==> config.mk <==
export PLATFORM = ihp-sg13g2
export DESIGN_NAME = my_stream_trigger
export DESIGN_NICKNAME = d
export VERILOG_FILES = /design/src/rtl/my_stream_trigger.sv
export SDC_FILE = /design/constraint.sdc
export NUM_CORES = 1
export LEC_CHECK = 0
export ABC_AREA = 1
export BUFFER_PORTS_ARGS = -buffer_cell sg13g2_buf_4
export CAP_MARGIN = 20
export CELL_PAD_IN_SITES_DETAIL_PLACEMENT = 0
export CELL_PAD_IN_SITES_GLOBAL_PLACEMENT = 1
export CORE_MARGIN = 20
export CORE_UTILIZATION = 40
export DETAILED_ROUTE_END_ITERATION = 12
export GPL_TIMING_DRIVEN = 0
export PLACE_DENSITY_LB_ADDON = 0.15
export SYNTH_ARGS = -nofsm -noshare
export SYNTH_HDL_FRONTEND = slang
export SYNTH_SLANG_ARGS = --single-unit
==> constraint.sdc <==
create_clock -name csi_clk -period 2.35 [get_ports csi_clk]
set_clock_uncertainty 0.2 [all_clocks]
set_input_delay 0.1175 -clock csi_clk [delete_from_list [all_inputs] [get_ports csi_clk]]
set_output_delay 0.1175 -clock csi_clk [all_outputs]
set_load 0.05 [all_outputs]
==> src/rtl/my_stream_trigger.sv <==
// Decimating level trigger ahead of sample storage: keeps every (DECIM+1)-th sample and gates them
// onto an Avalon-ST source after a crossing or FORCE. Auto-trigger exists only with MY_STREAM_TRIGGER_AUTO_EN.
module my_stream_trigger #(
   parameter int unsigned AUTO_TIMEOUT = 4096
) (
   input  logic        csi_clk,
   input  logic        rsi_reset_n,
   input  logic [1:0]  avs_s0_address,
   input  logic        avs_s0_read,
   output logic [31:0] avs_s0_readdata,
   input  logic        avs_s0_write,
   input  logic [31:0] avs_s0_writedata,
   input  logic [31:0] asi_in0_data,
   input  logic        asi_in0_valid,
   output logic [31:0] aso_out0_data,
   output logic        aso_out0_valid,
   output logic        coe_triggered
);

   typedef enum logic [1:0] {
      ST_IDLE  = 2'd0,
      ST_ARMED = 2'd1,
      ST_TRIG  = 2'd2
   } state_e;

   state_e             state_q, state_d;
   logic               arm_q, slope_q, ch_q;
   logic [15:0]        level_q, decim_q;
   logic [15:0]        dec_cnt_q, dec_cnt_d;
   logic               kept_q;
   logic [31:0]        sample_q;
   logic signed [15:0] prev_q, prev_d;
   logic               prev_valid_q, prev_valid_d;
   logic [31:0]        out_data_q, out_data_d;
   logic               out_valid_q, out_valid_d;
   logic               triggered_q;
   logic               auto_fired_q, auto_fired_d;
   logic [15:0]        trig_cnt_q, trig_cnt_d;
   logic               ctrl_wr_s, level_wr_s, decim_wr_s;
   logic               arm_eff_s, force_s, keep_s;
   logic signed [15:0] cur_s, level_s;
   logic               rise_s, fall_s, cross_s, auto_hit_s;
   logic               unused_s;

   assign ctrl_wr_s  = avs_s0_write && (avs_s0_address == 2'd0);
   assign level_wr_s = avs_s0_write && (avs_s0_address == 2'd1);
   assign decim_wr_s = avs_s0_write && (avs_s0_address == 2'd2);
   // A CTRL write acts in the cycle it is sampled, so a disarm kills the very next output beat.
   assign arm_eff_s  = ctrl_wr_s ? avs_s0_writedata[0] : arm_q;
   assign force_s    = ctrl_wr_s && avs_s0_writedata[1];
   assign keep_s     = asi_in0_valid && (state_q != ST_IDLE) && (dec_cnt_q == 16'd0);
   assign unused_s   = ^{avs_s0_read, avs_s0_writedata[31:16]};

   assign level_s = $signed(level_q);
   assign cur_s   = ch_q ? $signed(sample_q[31:16]) : $signed(sample_q[15:0]);
   assign rise_s  = (prev_q < level_s) && (cur_s >= level_s);
   assign fall_s  = (prev_q > level_s) && (cur_s <= level_s);
   assign cross_s = (state_q == ST_ARMED) && kept_q && prev_valid_q && (slope_q ? fall_s : rise_s);

`ifdef MY_STREAM_TRIGGER_AUTO_EN
   localparam logic [15:0] AUTO_LIMIT = 16'(AUTO_TIMEOUT);
   logic [15:0] to_cnt_q, to_cnt_d;

   always_comb begin
      to_cnt_d = to_cnt_q;
      if (state_q != ST_ARMED) begin
         to_cnt_d = 16'd0;
      end else if (kept_q) begin
         to_cnt_d = to_cnt_q + 16'd1;
      end else begin
         to_cnt_d = to_cnt_q;
      end
   end

   always_ff @(posedge csi_clk or negedge rsi_reset_n) begin
      if (!rsi_reset_n) begin
         to_cnt_q <= 16'd0;
      end else begin
         to_cnt_q <= to_cnt_d;
      end
   end

   assign auto_hit_s = (state_q == ST_ARMED) && kept_q && ((to_cnt_q + 16'd1) == AUTO_LIMIT);
`else
   logic unused_auto_s;
   assign unused_auto_s = ^AUTO_TIMEOUT;
   assign auto_hit_s    = 1'b0;
`endif

   always_ff @(posedge csi_clk or negedge rsi_reset_n) begin
      if (!rsi_reset_n) begin
         arm_q   <= 1'b0;
         slope_q <= 1'b0;
         ch_q    <= 1'b0;
         level_q <= 16'd0;
         decim_q <= 16'd0;
      end else begin
         if (ctrl_wr_s) begin
            arm_q   <= avs_s0_writedata[0];
            slope_q <= avs_s0_writedata[2];
            ch_q    <= avs_s0_writedata[3];
         end
         if (level_wr_s) begin
            level_q <= avs_s0_writedata[15:0];
         end
         if (decim_wr_s) begin
            decim_q <= avs_s0_writedata[15:0];
         end
      end
   end

   always_comb begin
      dec_cnt_d = dec_cnt_q;
      if ((state_q == ST_IDLE) || decim_wr_s) begin
         dec_cnt_d = 16'd0;
      end else if (asi_in0_valid) begin
         dec_cnt_d = (dec_cnt_q >= decim_q) ? 16'd0 : (dec_cnt_q + 16'd1);
      end else begin
         dec_cnt_d = dec_cnt_q;
      end
   end

   always_comb begin
      prev_d       = prev_q;
      prev_valid_d = prev_valid_q;
      if (state_q != ST_ARMED) begin
         prev_valid_d = 1'b0;
      end else if (kept_q) begin
         prev_d       = cur_s;
         prev_valid_d = 1'b1;
      end else begin
         prev_valid_d = prev_valid_q;
      end
   end

   // Disarm outranks every trigger source; a crossing forwards its own sample, FORCE/auto do not.
   always_comb begin
      state_d      = state_q;
      out_valid_d  = 1'b0;
      out_data_d   = out_data_q;
      auto_fired_d = auto_fired_q;
      trig_cnt_d   = trig_cnt_q;
      if (!arm_eff_s) begin
         state_d = ST_IDLE;
      end else begin
         case (state_q)
            ST_IDLE:  state_d = ST_ARMED;
            ST_ARMED: state_d = (cross_s || force_s || auto_hit_s) ? ST_TRIG : ST_ARMED;
            ST_TRIG:  state_d = ST_TRIG;
            default:  state_d = ST_IDLE;
         endcase
      end
      out_valid_d = (state_d == ST_TRIG) && kept_q && ((state_q == ST_TRIG) || cross_s);
      if (out_valid_d) begin
         out_data_d = sample_q;
      end else begin
         out_data_d = out_data_q;
      end
      if (state_d != ST_TRIG) begin
         auto_fired_d = 1'b0;
         trig_cnt_d   = 16'd0;
      end else begin
         if ((state_q == ST_ARMED) && auto_hit_s && !cross_s && !force_s) begin
            auto_fired_d = 1'b1;
         end else begin
            auto_fired_d = auto_fired_q;
         end
         if (out_valid_d && (trig_cnt_q != 16'hFFFF)) begin
            trig_cnt_d = trig_cnt_q + 16'd1;
         end else begin
            trig_cnt_d = trig_cnt_q;
         end
      end
   end

   always_ff @(posedge csi_clk or negedge rsi_reset_n) begin
      if (!rsi_reset_n) begin
         state_q      <= ST_IDLE;
         dec_cnt_q    <= 16'd0;
         kept_q       <= 1'b0;
         sample_q     <= 32'd0;
         prev_q       <= 16'sd0;
         prev_valid_q <= 1'b0;
         out_data_q   <= 32'd0;
         out_valid_q  <= 1'b0;
         triggered_q  <= 1'b0;
         auto_fired_q <= 1'b0;
         trig_cnt_q   <= 16'd0;
      end else begin
         state_q      <= state_d;
         dec_cnt_q    <= dec_cnt_d;
         kept_q       <= keep_s;
         if (keep_s) begin
            sample_q <= asi_in0_data;
         end
         prev_q       <= prev_d;
         prev_valid_q <= prev_valid_d;
         out_data_q   <= out_data_d;
         out_valid_q  <= out_valid_d;
         triggered_q  <= (state_d == ST_TRIG);
         auto_fired_q <= auto_fired_d;
         trig_cnt_q   <= trig_cnt_d;
      end
   end

   always_comb begin
      avs_s0_readdata = 32'd0;
      case (avs_s0_address)
         2'd0:    avs_s0_readdata = {28'd0, ch_q, slope_q, 1'b0, arm_q};
         2'd1:    avs_s0_readdata = {16'd0, level_q};
         2'd2:    avs_s0_readdata = {16'd0, decim_q};
         2'd3:    avs_s0_readdata = {trig_cnt_q, 13'd0, auto_fired_q, state_q};
         default: avs_s0_readdata = 32'd0;
      endcase
   end

   assign aso_out0_data  = out_data_q;
   assign aso_out0_valid = out_valid_q;
   assign coe_triggered  = triggered_q;

endmodule
==> results of run 1 <==
==> cells in the final DEF, fill, tap and decap left out, drive strengths merged <==
cell / count
buf: 309
a22oi: 16
a221oi: 1
nor4: 8
a21o: 1
o21ai: 67
nand4: 41
nor2b: 17
a21oi: 40
dfrbpq: 152
nor3: 23
and2: 6
nand3: 20
nor2: 119
nand2: 216
xnor2: 14
mux2: 37
and3: 2
dlygate4sd3: 55
nand2b: 11
inv: 132
==> state kept, by name, summed over array words and instances (netlist names) <==
register	count
prev_q	16
slope_q	1
trig_cnt_q	16
kept_q	1
decim_q	16
prev_valid_q	1
state_q	2
ch_q	1
dec_cnt_q	16
level_q	16
arm_q	1
sample_q	32
aso_out0_data	32
aso_out0_valid	1
==> worst max path at each step <==
stage / start / to / slack [ns] / cells past startpoint
3_3_place_gp: ch_q / trig_cnt_q[6] / -0.09 / 20
5_1_grt: ch_q / aso_out0_data[11] / -0.17 / 26
4_1_cts: ch_q / aso_out0_data[11] / -0.07 / 26
2_1_floorplan: ch_q / aso_out0_data[10] / 0.29 / 28
3_5_place_dp: ch_q / trig_cnt_q[12] / -0.84 / 23
6_report: ch_q / aso_out0_data[13] / -0.03 / 26
==> cell type report <==
type / instances / area, µm²
sequential: 152 / 7450
timing repair buffer: 270 / 3770
multi-input combinational: 639 / 6370
buffer: 45 / 613
fill: 2001 / 16100
inverter: 124 / 717
clock inverter: 8 / 43.5
clock buffer: 49 / 1500
==> cell families (layout without fill, tap and decap cells) <==
family,after synthesis,in the layout,synth area share [%]
buffers and inverters,170,496,8.85
XOR/XNOR,14,14,1.35
AND/OR/NAND/NOR,463,463,27.9
flip-flops,152,152,49.5
multiplexers,37,37,4.46
AO/OA/AOI/OAI,125,125,7.93
==> what timing repair did <==
item | in CTS | in global routing
gates resized for setup | 57 | 31
endpoints found under the hold margin | 71 | 0
setup buffers | 18 | 18
setup endpoints to repair | 51 | 59
pin swaps | 11 | 29
hold buffers | 55 | 0
==> per-stage QoR <==
stage	setup WS, ns	power (mW)	utilization, %	cell area (µm²)
floorplan	0.294	5.47	-	15000
global placement	-0.0886	5.94	45.9	16800
detailed placement	-0.838	6.00	47.1	17200
CTS	-0.0729	9.09	55.2	20200
global route	-0.167	9.45	56.0	20500
finish	-0.0327	9.07	56.0	20500
==> routing by layer <==
metal	routed length [µm]	global-route usage, %	share of wire, %
Metal5	0	0	0
Metal4	723	0.0719	2.0
Metal3	15800	13.7	44
Metal2	19000	21.5	54
==> worst max-delay path: stages, from the launching register on <==
cell      delay (ns)
dfrbpq_2        0.21
buf_16          0.09
inv_8           0.03
buf_16          0.07
buf_8           0.08
a21oi_2         0.10
nor2_2          0.06
nor3_2          0.09
and2_1          0.11
nor2b_2         0.15
nand2_2         0.07
nand2_2         0.04
nand2_2         0.05
nand2_2         0.04
nand3_1         0.09
nand2_2         0.05
nand2_2         0.06
nand2_2         0.04
nand2_2         0.05
nand2_2         0.04
buf_8           0.08
nand3_1         0.10
buf_8           0.13
buf_16          0.08
buf_16          0.08
nand2_2         0.03
nand2_2         0.04
==> power breakdown <==
part | internal (mW) | total, mW | switching, mW
combinational | 0.776 | 1.62 | 0.846
sequential | 4.19 | 4.50 | 0.303
clock | 2.03 | 2.95 | 0.923
total | 7.00 | 9.07 | 2.07
==> impl_metrics.json, run 1 <==
{
  "status": "finished, violations left",
  "failed_checks": "max-fanout violations, negative setup slack",
  "hold_viol_final": 0,
  "path_max_fanout": 8,
  "synthMostInstantiatedCell": "dfrbpq_1",
  "finalWorstPathRequiredPeriod_ns": 2.38,
  "cts-root-buf": "buf_8",
  "max_slew_margin_pct": 87.5,
  "postLayoutSetupSlackWorst_ns": -0.0327,
  "hp-class": "input port to flop",
  "yosysTopAreaCell": "dfrbpq_1",
  "gr-usage-all-layers_pct": 8.61,
  "power_leakage_nw": 1170,
  "fin_nets": 1352,
  "num_rows": 50,
  "syn_avg_cell_area_um2": 15.7,
  "finalSetupTns_ns": -0.672,
  "endpoint_kind": "flop",
  "clock.fmax_mhz": 420,
  "post-place-cells": 1141,
  "drv_fanout": 1,
  "rsz0062_at_grt": "true",
  "synth_top_area_share_pct": 49.5,
  "whs_path_depth": 6,
  "taps": 0,
  "num_vias": 7255,
  "postRouteAntennaNets": 0,
  "clockBufferDepth": 3,
  "synth_cells": 961,
  "cts_buffers": 49,
  "r2r-end": "aso_out0_data[13]",
  "drv_slew": 0,
  "criticalPathCategory": "flop to flop",
  "core-area_mm2": 0.0366,
  "ir_drop_v": 0.00471,
  "synthFlopType": "dfrbpq_1",
  "setup_viol": 28,
  "min_to": "decim_q[6]",
  "synth.distinct_cells": 32,
  "die_area_mm2": 0.0547,
  "start_kind": "flop",
  "max_cap_violations": 0,
  "worstMarginPinSlew_ns": 0.313,
  "holdWs_ns": 0.0357,
  "drt_iter0_drc": 326,
  "area_delta_synth_final_pct": 36.0,
  "synth_common_cells": "dfrbpq_1, nand2_1, inv_1",
  "overflow": 0,
  "cts_htree_levels": 5,
  "cts.sinks": 152,
  "cts_tree": "built",
  "viasPerCell": 5.64,
  "ys_ff_latch": 152,
  "layout.cells.non_filler": 1287,
  "grt_pass1_vias": 7628,
  "antenna_cells": 0,
  "critPathRequiredTime_ns": 2.41,
  "grt_max_degree": 17,
  "synth_area_mm2": 0.0150,
  "timing.final.crit_share_pct": 101,
  "cp.arrival_ns": 2.44,
  "reg2reg_from": "ch_q",
  "wl_per_cell_um": 27.6,
  "initial_utilization_pct": 41.2,
  "io_buffers": 119,
  "grt_pass1_wl_um": 53400,
  "drive_above_1_share_pct": 28.8,
  "io_pins": 137,
  "wirelength_um": 35500,
  "reg2regPathDepth": 26,
  "die_h_um": 234,
  "synth_seq_area_share_pct": 49.5,
  "powerDensity_mw_per_mm2": 443,
  "dp_hpwl_um": 27600,
  "holdCritStartpoint": "avs_s0_address[1]",
  "firstDrtPassIters": 5,
  "ys_warn_count": 1,
  "gp_routability_congestion": 0.504,
  "path_clk_slew_ns": 0.03,
  "syn_nets": 1032,
  "regToRegSetupSlack_ns": -0.03,
  "ys_top_cells_by_area": "dfrbpq_1, nand2_1, nand2_2, nor2_1, mux2_1",
  "die_w_um": 234,
  "insertion_delay_ns": 0.38,
  "drc_errors": 0,
  "antenna_found_initial": 0
}
Power figures use the tool's default switching activity.
==> inputs of run 2 (changes only) <==
- CTS_CLUSTER_SIZE: not set -> 4
- clock period: 2.35 -> 3.1 ns (I/O delays scaled with it)
==> impl_metrics.json, run 2 (synthesis gave the netlist of run 1 again) <==
{
  "status": "finished, violations left",
  "failed_checks": "max-fanout violations",
  "ir_drop_v": 0.00752,
  "grt_max_degree": 17,
  "powerDensity_mw_per_mm2": 346,
  "wirelength_um": 34800,
  "power_switching_share_pct": 22.7,
  "clock_power_share_pct": 32.8,
  "drv_fanout": 1,
  "layout.cells.non_filler": 1255,
  "cts_htree_levels": 5,
  "drive_above_1_share_pct": 26.1,
  "pre_cts_ws_ns": -0.0881,
  "cts_buffers": 49,
  "criticalPathCategory": "flop to flop",
  "rsz0062_at_grt": "false",
  "nFillCells": 2065,
  "p_sw_mw": 1.55,
  "fin_area_mm2": 0.0197,
  "drt_iter0_drc": 316,
  "dp_hpwl_um": 27600,
  "gp_routability_congestion": 0.504,
  "die_h_um": 234,
  "post-place-cells": 1141,
  "die_area_mm2": 0.0547,
  "grt_pass1_vias": 7529,
  "antenna_cells": 0,
  "io_pins": 137,
  "num_vias": 7118,
  "postRouteAntennaNets": 0,
  "num_rows": 50,
  "core-area_mm2": 0.0366,
  "timing.final.crit_share_pct": 91.1,
  "power_leakage_nw": 1200,
  "final_cell_mix": "dfrbpq_1, nand2_1, inv_1, buf_4, nor2_1",
  "gr-usage-all-layers_pct": 8.49,
  "area_delta_synth_final_pct": 30.8,
  "path_clk_slew_ns": 0.03,
  "overflow": 0,
  "insertion_delay_ns": 0.38,
  "hp-class": "flop to flop",
  "path_max_fanout": 8,
  "finalSetupTns_ns": 0,
  "cts-root-buf": "buf_8",
  "cts_tree": "built",
  "holdWs_ns": 0.0862,
  "viasPerCell": 5.67,
  "post_dp_cell_area_mm2": 0.0172,
  "die_w_um": 234,
  "drc_errors": 0,
  "seq_area_mm2": 0.00745,
  "initial_utilization_pct": 41.2,
  "cts.sinks": 152,
  "cp.arrival_ns": 2.87,
  "multi_input_area_mm2": 0.00628,
  "power_mw": 6.81,
  "seqPwrFrac_pct": 50.1,
  "taps": 0,
  "fin_util_pct": 53.8,
  "setup_viol": 0,
  "endpoint_kind": "flop",
  "max_slew_margin_pct": 88.4,
  "start_kind": "flop",
  "hold_viol_final": 0,
  "internal_power_mw": 5.26,
  "firstDrtPassIters": 4,
  "comb_power_share_pct": 17.1,
  "antenna_found_initial": 0,
  "finalWorstPathRequiredPeriod_ns": 2.82,
  "max_cap_violations": 0,
  "drv_slew": 0,
  "clock.fmax_mhz": 354,
  "postLayoutSetupSlackWorst_ns": 0.276,
  "wl_per_cell_um": 27.7,
  "grt_pass1_wl_um": 52600,
  "clockBufferDepth": 3,
  "fin_nets": 1320,
  "io_buffers": 119,
  "layout_commonest_cell": "dfrbpq_1",
  "critPathRequiredTime_ns": 3.15,
  "worstMarginPinSlew_ns": 0.290
}
## run 2: final cells by class
| type | count | area share (%) |
|---|---|---|
| Sequential cell | 152 | 37.8 |
| Buffer | 46 | 3.23 |
| Multi-Input combinational cell | 639 | 31.9 |
| Timing Repair Buffer | 237 | 15.6 |
| Inverter | 124 | 3.54 |
| Clock buffer | 49 | 7.64 |
| Clock inverter | 8 | 0.221 |
## run 2: power groups by stage
stage | Sequential (mW) | Combinational, mW | Clock (mW)
floorplan | 3.33 | 0.818 | 0
global placement | 3.43 | 1.08 | 0
detailed placement | 3.43 | 1.12 | 0
CTS | 3.41 | 1.17 | 2.26
global route | 3.45 | 1.29 | 2.35
finish | 3.41 | 1.17 | 2.23
## run 2: worst max-delay path, cell delays in order, from the launching register on
cell,delay (ns)
dfrbpq_1,0.21
buf_16,0.09
buf_2,0.16
buf_8,0.13
buf_2,0.16
nand2_2,0.06
inv_1,0.07
a21oi_2,0.05
and2_1,0.10
nor3_2,0.07
nand2_1,0.09
nor4_2,0.17
nand4_1,0.14
nand3_1,0.08
nand2_2,0.05
nand2_2,0.04
nand2_2,0.06
nand2b_2,0.04
buf_8,0.09
nand2_2,0.11
buf_8,0.11
buf_2,0.14
nor2_1,0.13
inv_1,0.07
a21oi_2,0.06
## run 2: timing repair
| item | in CTS | in global routing |
|---|---|---|
| setup buffers | 0 | 4 |
| hold buffers | 53 | 0 |
| gates cloned | 0 | 0 |
| resized for setup | 2 | 7 |
| endpoints found under the hold margin | 69 | 0 |
| pin swaps | 0 | 1 |
| endpoints found under the setup margin | 36 | 38 |
## run 2: worst paths after layout
check                                  startpoint                 to  slack (ns)  cells past startpoint
worst min-delay path            aso_out0_data[17]  aso_out0_data[17]        0.09                      2
worst min register to register  aso_out0_data[17]  aso_out0_data[17]        0.09                      2
worst max register to register               ch_q     trig_cnt_q[15]        0.28                     24
worst max-delay path                         ch_q     trig_cnt_q[15]        0.28                     24
min in group asynchronous             rsi_reset_n         prev_q[10]        0.18                      3
max in group asynchronous             rsi_reset_n       dec_cnt_q[4]        1.87                      5
## run 2: metal layers
layer,up-vias,wire (µm),GRT usage [%],share of wire (%)
Metal4,0,720,0.0719,2.1
Metal1,3808,-,-,-
Metal3,99,15600,13.6,45
Metal5,-,0,0,0
Metal2,3211,18500,21.1,53
==> inputs of run 3 (changes only) <==
- CORE_ASPECT_RATIO: not set -> 0.7
==> impl_metrics.json, run 3 (synthesis gave the netlist of run 1 again) <==
{
  "die_area_mm2": 0.0550,
  "grt_pass1_wl_um": 53300,
  "r2r-end": "trig_cnt_q[15]",
  "dr_wl_metal4_um": 166,
  "viasPerCell": 5.55,
  "drt_iter0_drc": 248,
  "holdWs_ns": 0.0844,
  "hp-class": "flop to flop",
  "layout_commonest_cell": "dfrbpq_1",
  "drv_fanout": 1,
  "clockBufferDepth": 3,
  "critPathRequiredTime_ns": 3.15,
  "worstMarginPinSlew_ns": 0.315,
  "wirelength_um": 35200,
  "io_buffers": 119,
  "antenna_cells": 0,
  "initial_utilization_pct": 41.0,
  "insertion_delay_ns": 0.37,
  "cts_htree_levels": 5,
  "core-area_mm2": 0.0367,
  "cp.arrival_ns": 2.94,
  "gp_routability_congestion": 0.498,
  "cts.sinks": 152,
  "setup_viol": 0,
  "max_cap_violations": 0,
  "hold_viol_final": 0,
  "overflow": 0,
  "antenna_found_initial": 0,
  "dp_hpwl_um": 28600,
  "path_max_fanout": 8,
  "endpoint": "trig_cnt_q[15]",
  "wl_metal2_um": 17000,
  "final_cell_mix": "dfrbpq_1, nand2_1, inv_1, buf_4, nor2_1",
  "wl_metal3_um": 18000,
  "layout.cells.non_filler": 1249,
  "path_clk_slew_ns": 0.03,
  "io_pins": 137,
  "wl_per_cell_um": 28.1,
  "drv_slew": 0,
  "top_layer": "Metal5",
  "taps": 0,
  "ir_drop_v": 0.0124,
  "cpMostUsedCell": "nand2_2",
  "cts_buffers": 49,
  "num_vias": 6935,
  "crit_start": "ch_q",
  "max_slew_margin_pct": 87.4,
  "area_delta_synth_final_pct": 30.4,
  "status": "finished, violations left",
  "fin_util_pct": 53.4,
  "slowest_stage": "dfrbpq_1",
  "reg2regPathDepth": 22,
  "criticalPathCategory": "flop to flop",
  "timing.final.crit_share_pct": 93.2,
  "powerDensity_mw_per_mm2": 347,
  "endpoint_kind": "flop",
  "grt_max_degree": 17,
  "num_rows": 42,
  "die_h_um": 202,
  "path_cells": "buf_16 > buf_2 > buf_8 > buf_2 > mux2_1 > nor2_1 > nor3_2 > nand2_1 > nor4_2 > nand4_1 > nand3_1 > nand2_2 > nand2_2 > nand2_2 > nand2b_2 > buf_8 > nand2_2 > buf_8 > buf_1 > nor2_1 > inv_1 > a21oi_2",
  "finalSetupTns_ns": 0,
  "gr-usage-all-layers_pct": 8.53,
  "postRouteAntennaNets": 0,
  "reg2reg_from": "ch_q",
  "start_kind": "flop",
  "die_w_um": 272,
  "drc_errors": 0,
  "fin_nets": 1314,
  "finalWorstPathRequiredPeriod_ns": 2.89,
  "clock.fmax_mhz": 346,
  "post-place-cells": 1140,
  "firstDrtPassIters": 4,
  "holdCritStartpoint": "aso_out0_data[6]",
  "failed_checks": "max-fanout violations",
  "power_leakage_nw": 1220,
  "cts_setup_buffers": 0,
  "worst_path_largest_cell_delay_ns": 0.22,
  "whs_path_depth": 2,
  "drive_above_1_share_pct": 26.2,
  "regToRegSetupSlack_ns": 0.21,
  "cts_tree": "built",
  "cts-root-buf": "buf_8",
  "grt_pass1_vias": 7678
}
==> run 3: cell types whose count changed in the layout (fill, tap and decap cells not counted), sizes merged <==
| cell | before | now |
|---|---|---|
| buf | 279 | 274 |
| dlygate4sd3 | 53 | 52 |
==> run 3: what timing repair did <==
item | CTS | global route
hold buffers | 52 | 0
endpoints found under the setup margin | 36 | 36
endpoints found under the hold margin | 69 | 0
gates resized for setup | 2 | 6
==> run 3: report_power, final <==
part | internal [mW] | switching [mW] | total [mW]
clock network | 1.54 | 0.693 | 2.23
logic | 0.541 | 0.643 | 1.18
registers | 3.18 | 0.211 | 3.39
==> run 3: area by class of cell <==
type / instances / area [µm²]
plain buffers: 46 / 635
clock buffers: 49 / 1500
clock inverters: 8 / 43.5
multi-input cells: 639 / 6280
fillers: 2057 / 17100
flip-flops and latches: 152 / 7450
inverters: 124 / 697
repair buffers: 231 / 3020
==> run 3: critical path: cells and delay by family, from the launching register on <==
| family | cells | cell delay (ns) |
|---|---|---|
| AND/OR/NAND/NOR | 12 | 1.10 |
| multiplexers | 1 | 0.19 |
| buffers and inverters | 8 | 0.98 |
| AO/OA/AOI/OAI | 1 | 0.06 |
| flip-flops | 1 | 0.22 |
==> run 3: worst min path at each step <==
stage / to / slack (ns)
final: aso_out0_data[6] / 0.08
after global routing: aso_out0_data[6] / 0.10
after CTS: trig_cnt_q[2] / 0.09
after detailed placement: trig_cnt_q[9] / 0.08
after global placement: trig_cnt_q[9] / 0.07
after floorplan: arm_q / 0.05
==> run 3: per-layer routing <==
metal | vias up | GRT usage (%)
Metal4 | 2 | 0
Metal1 | 3797 | -
Metal2 | 3097 | 18.0
Metal3 | 39 | 16.2
Metal5 | - | 0
==> run 3: per-stage QoR <==
step	power [mW]	area (µm²)	setup WS, ns
2_1_floorplan	4.15	15000	1.04
3_3_place_gp	4.50	16800	0.718
3_5_place_dp	4.55	17200	-0.0927
4_1_cts	6.82	19600	0.0922
5_1_grt	7.08	19600	-0.000185
6_report	6.80	19600	0.210
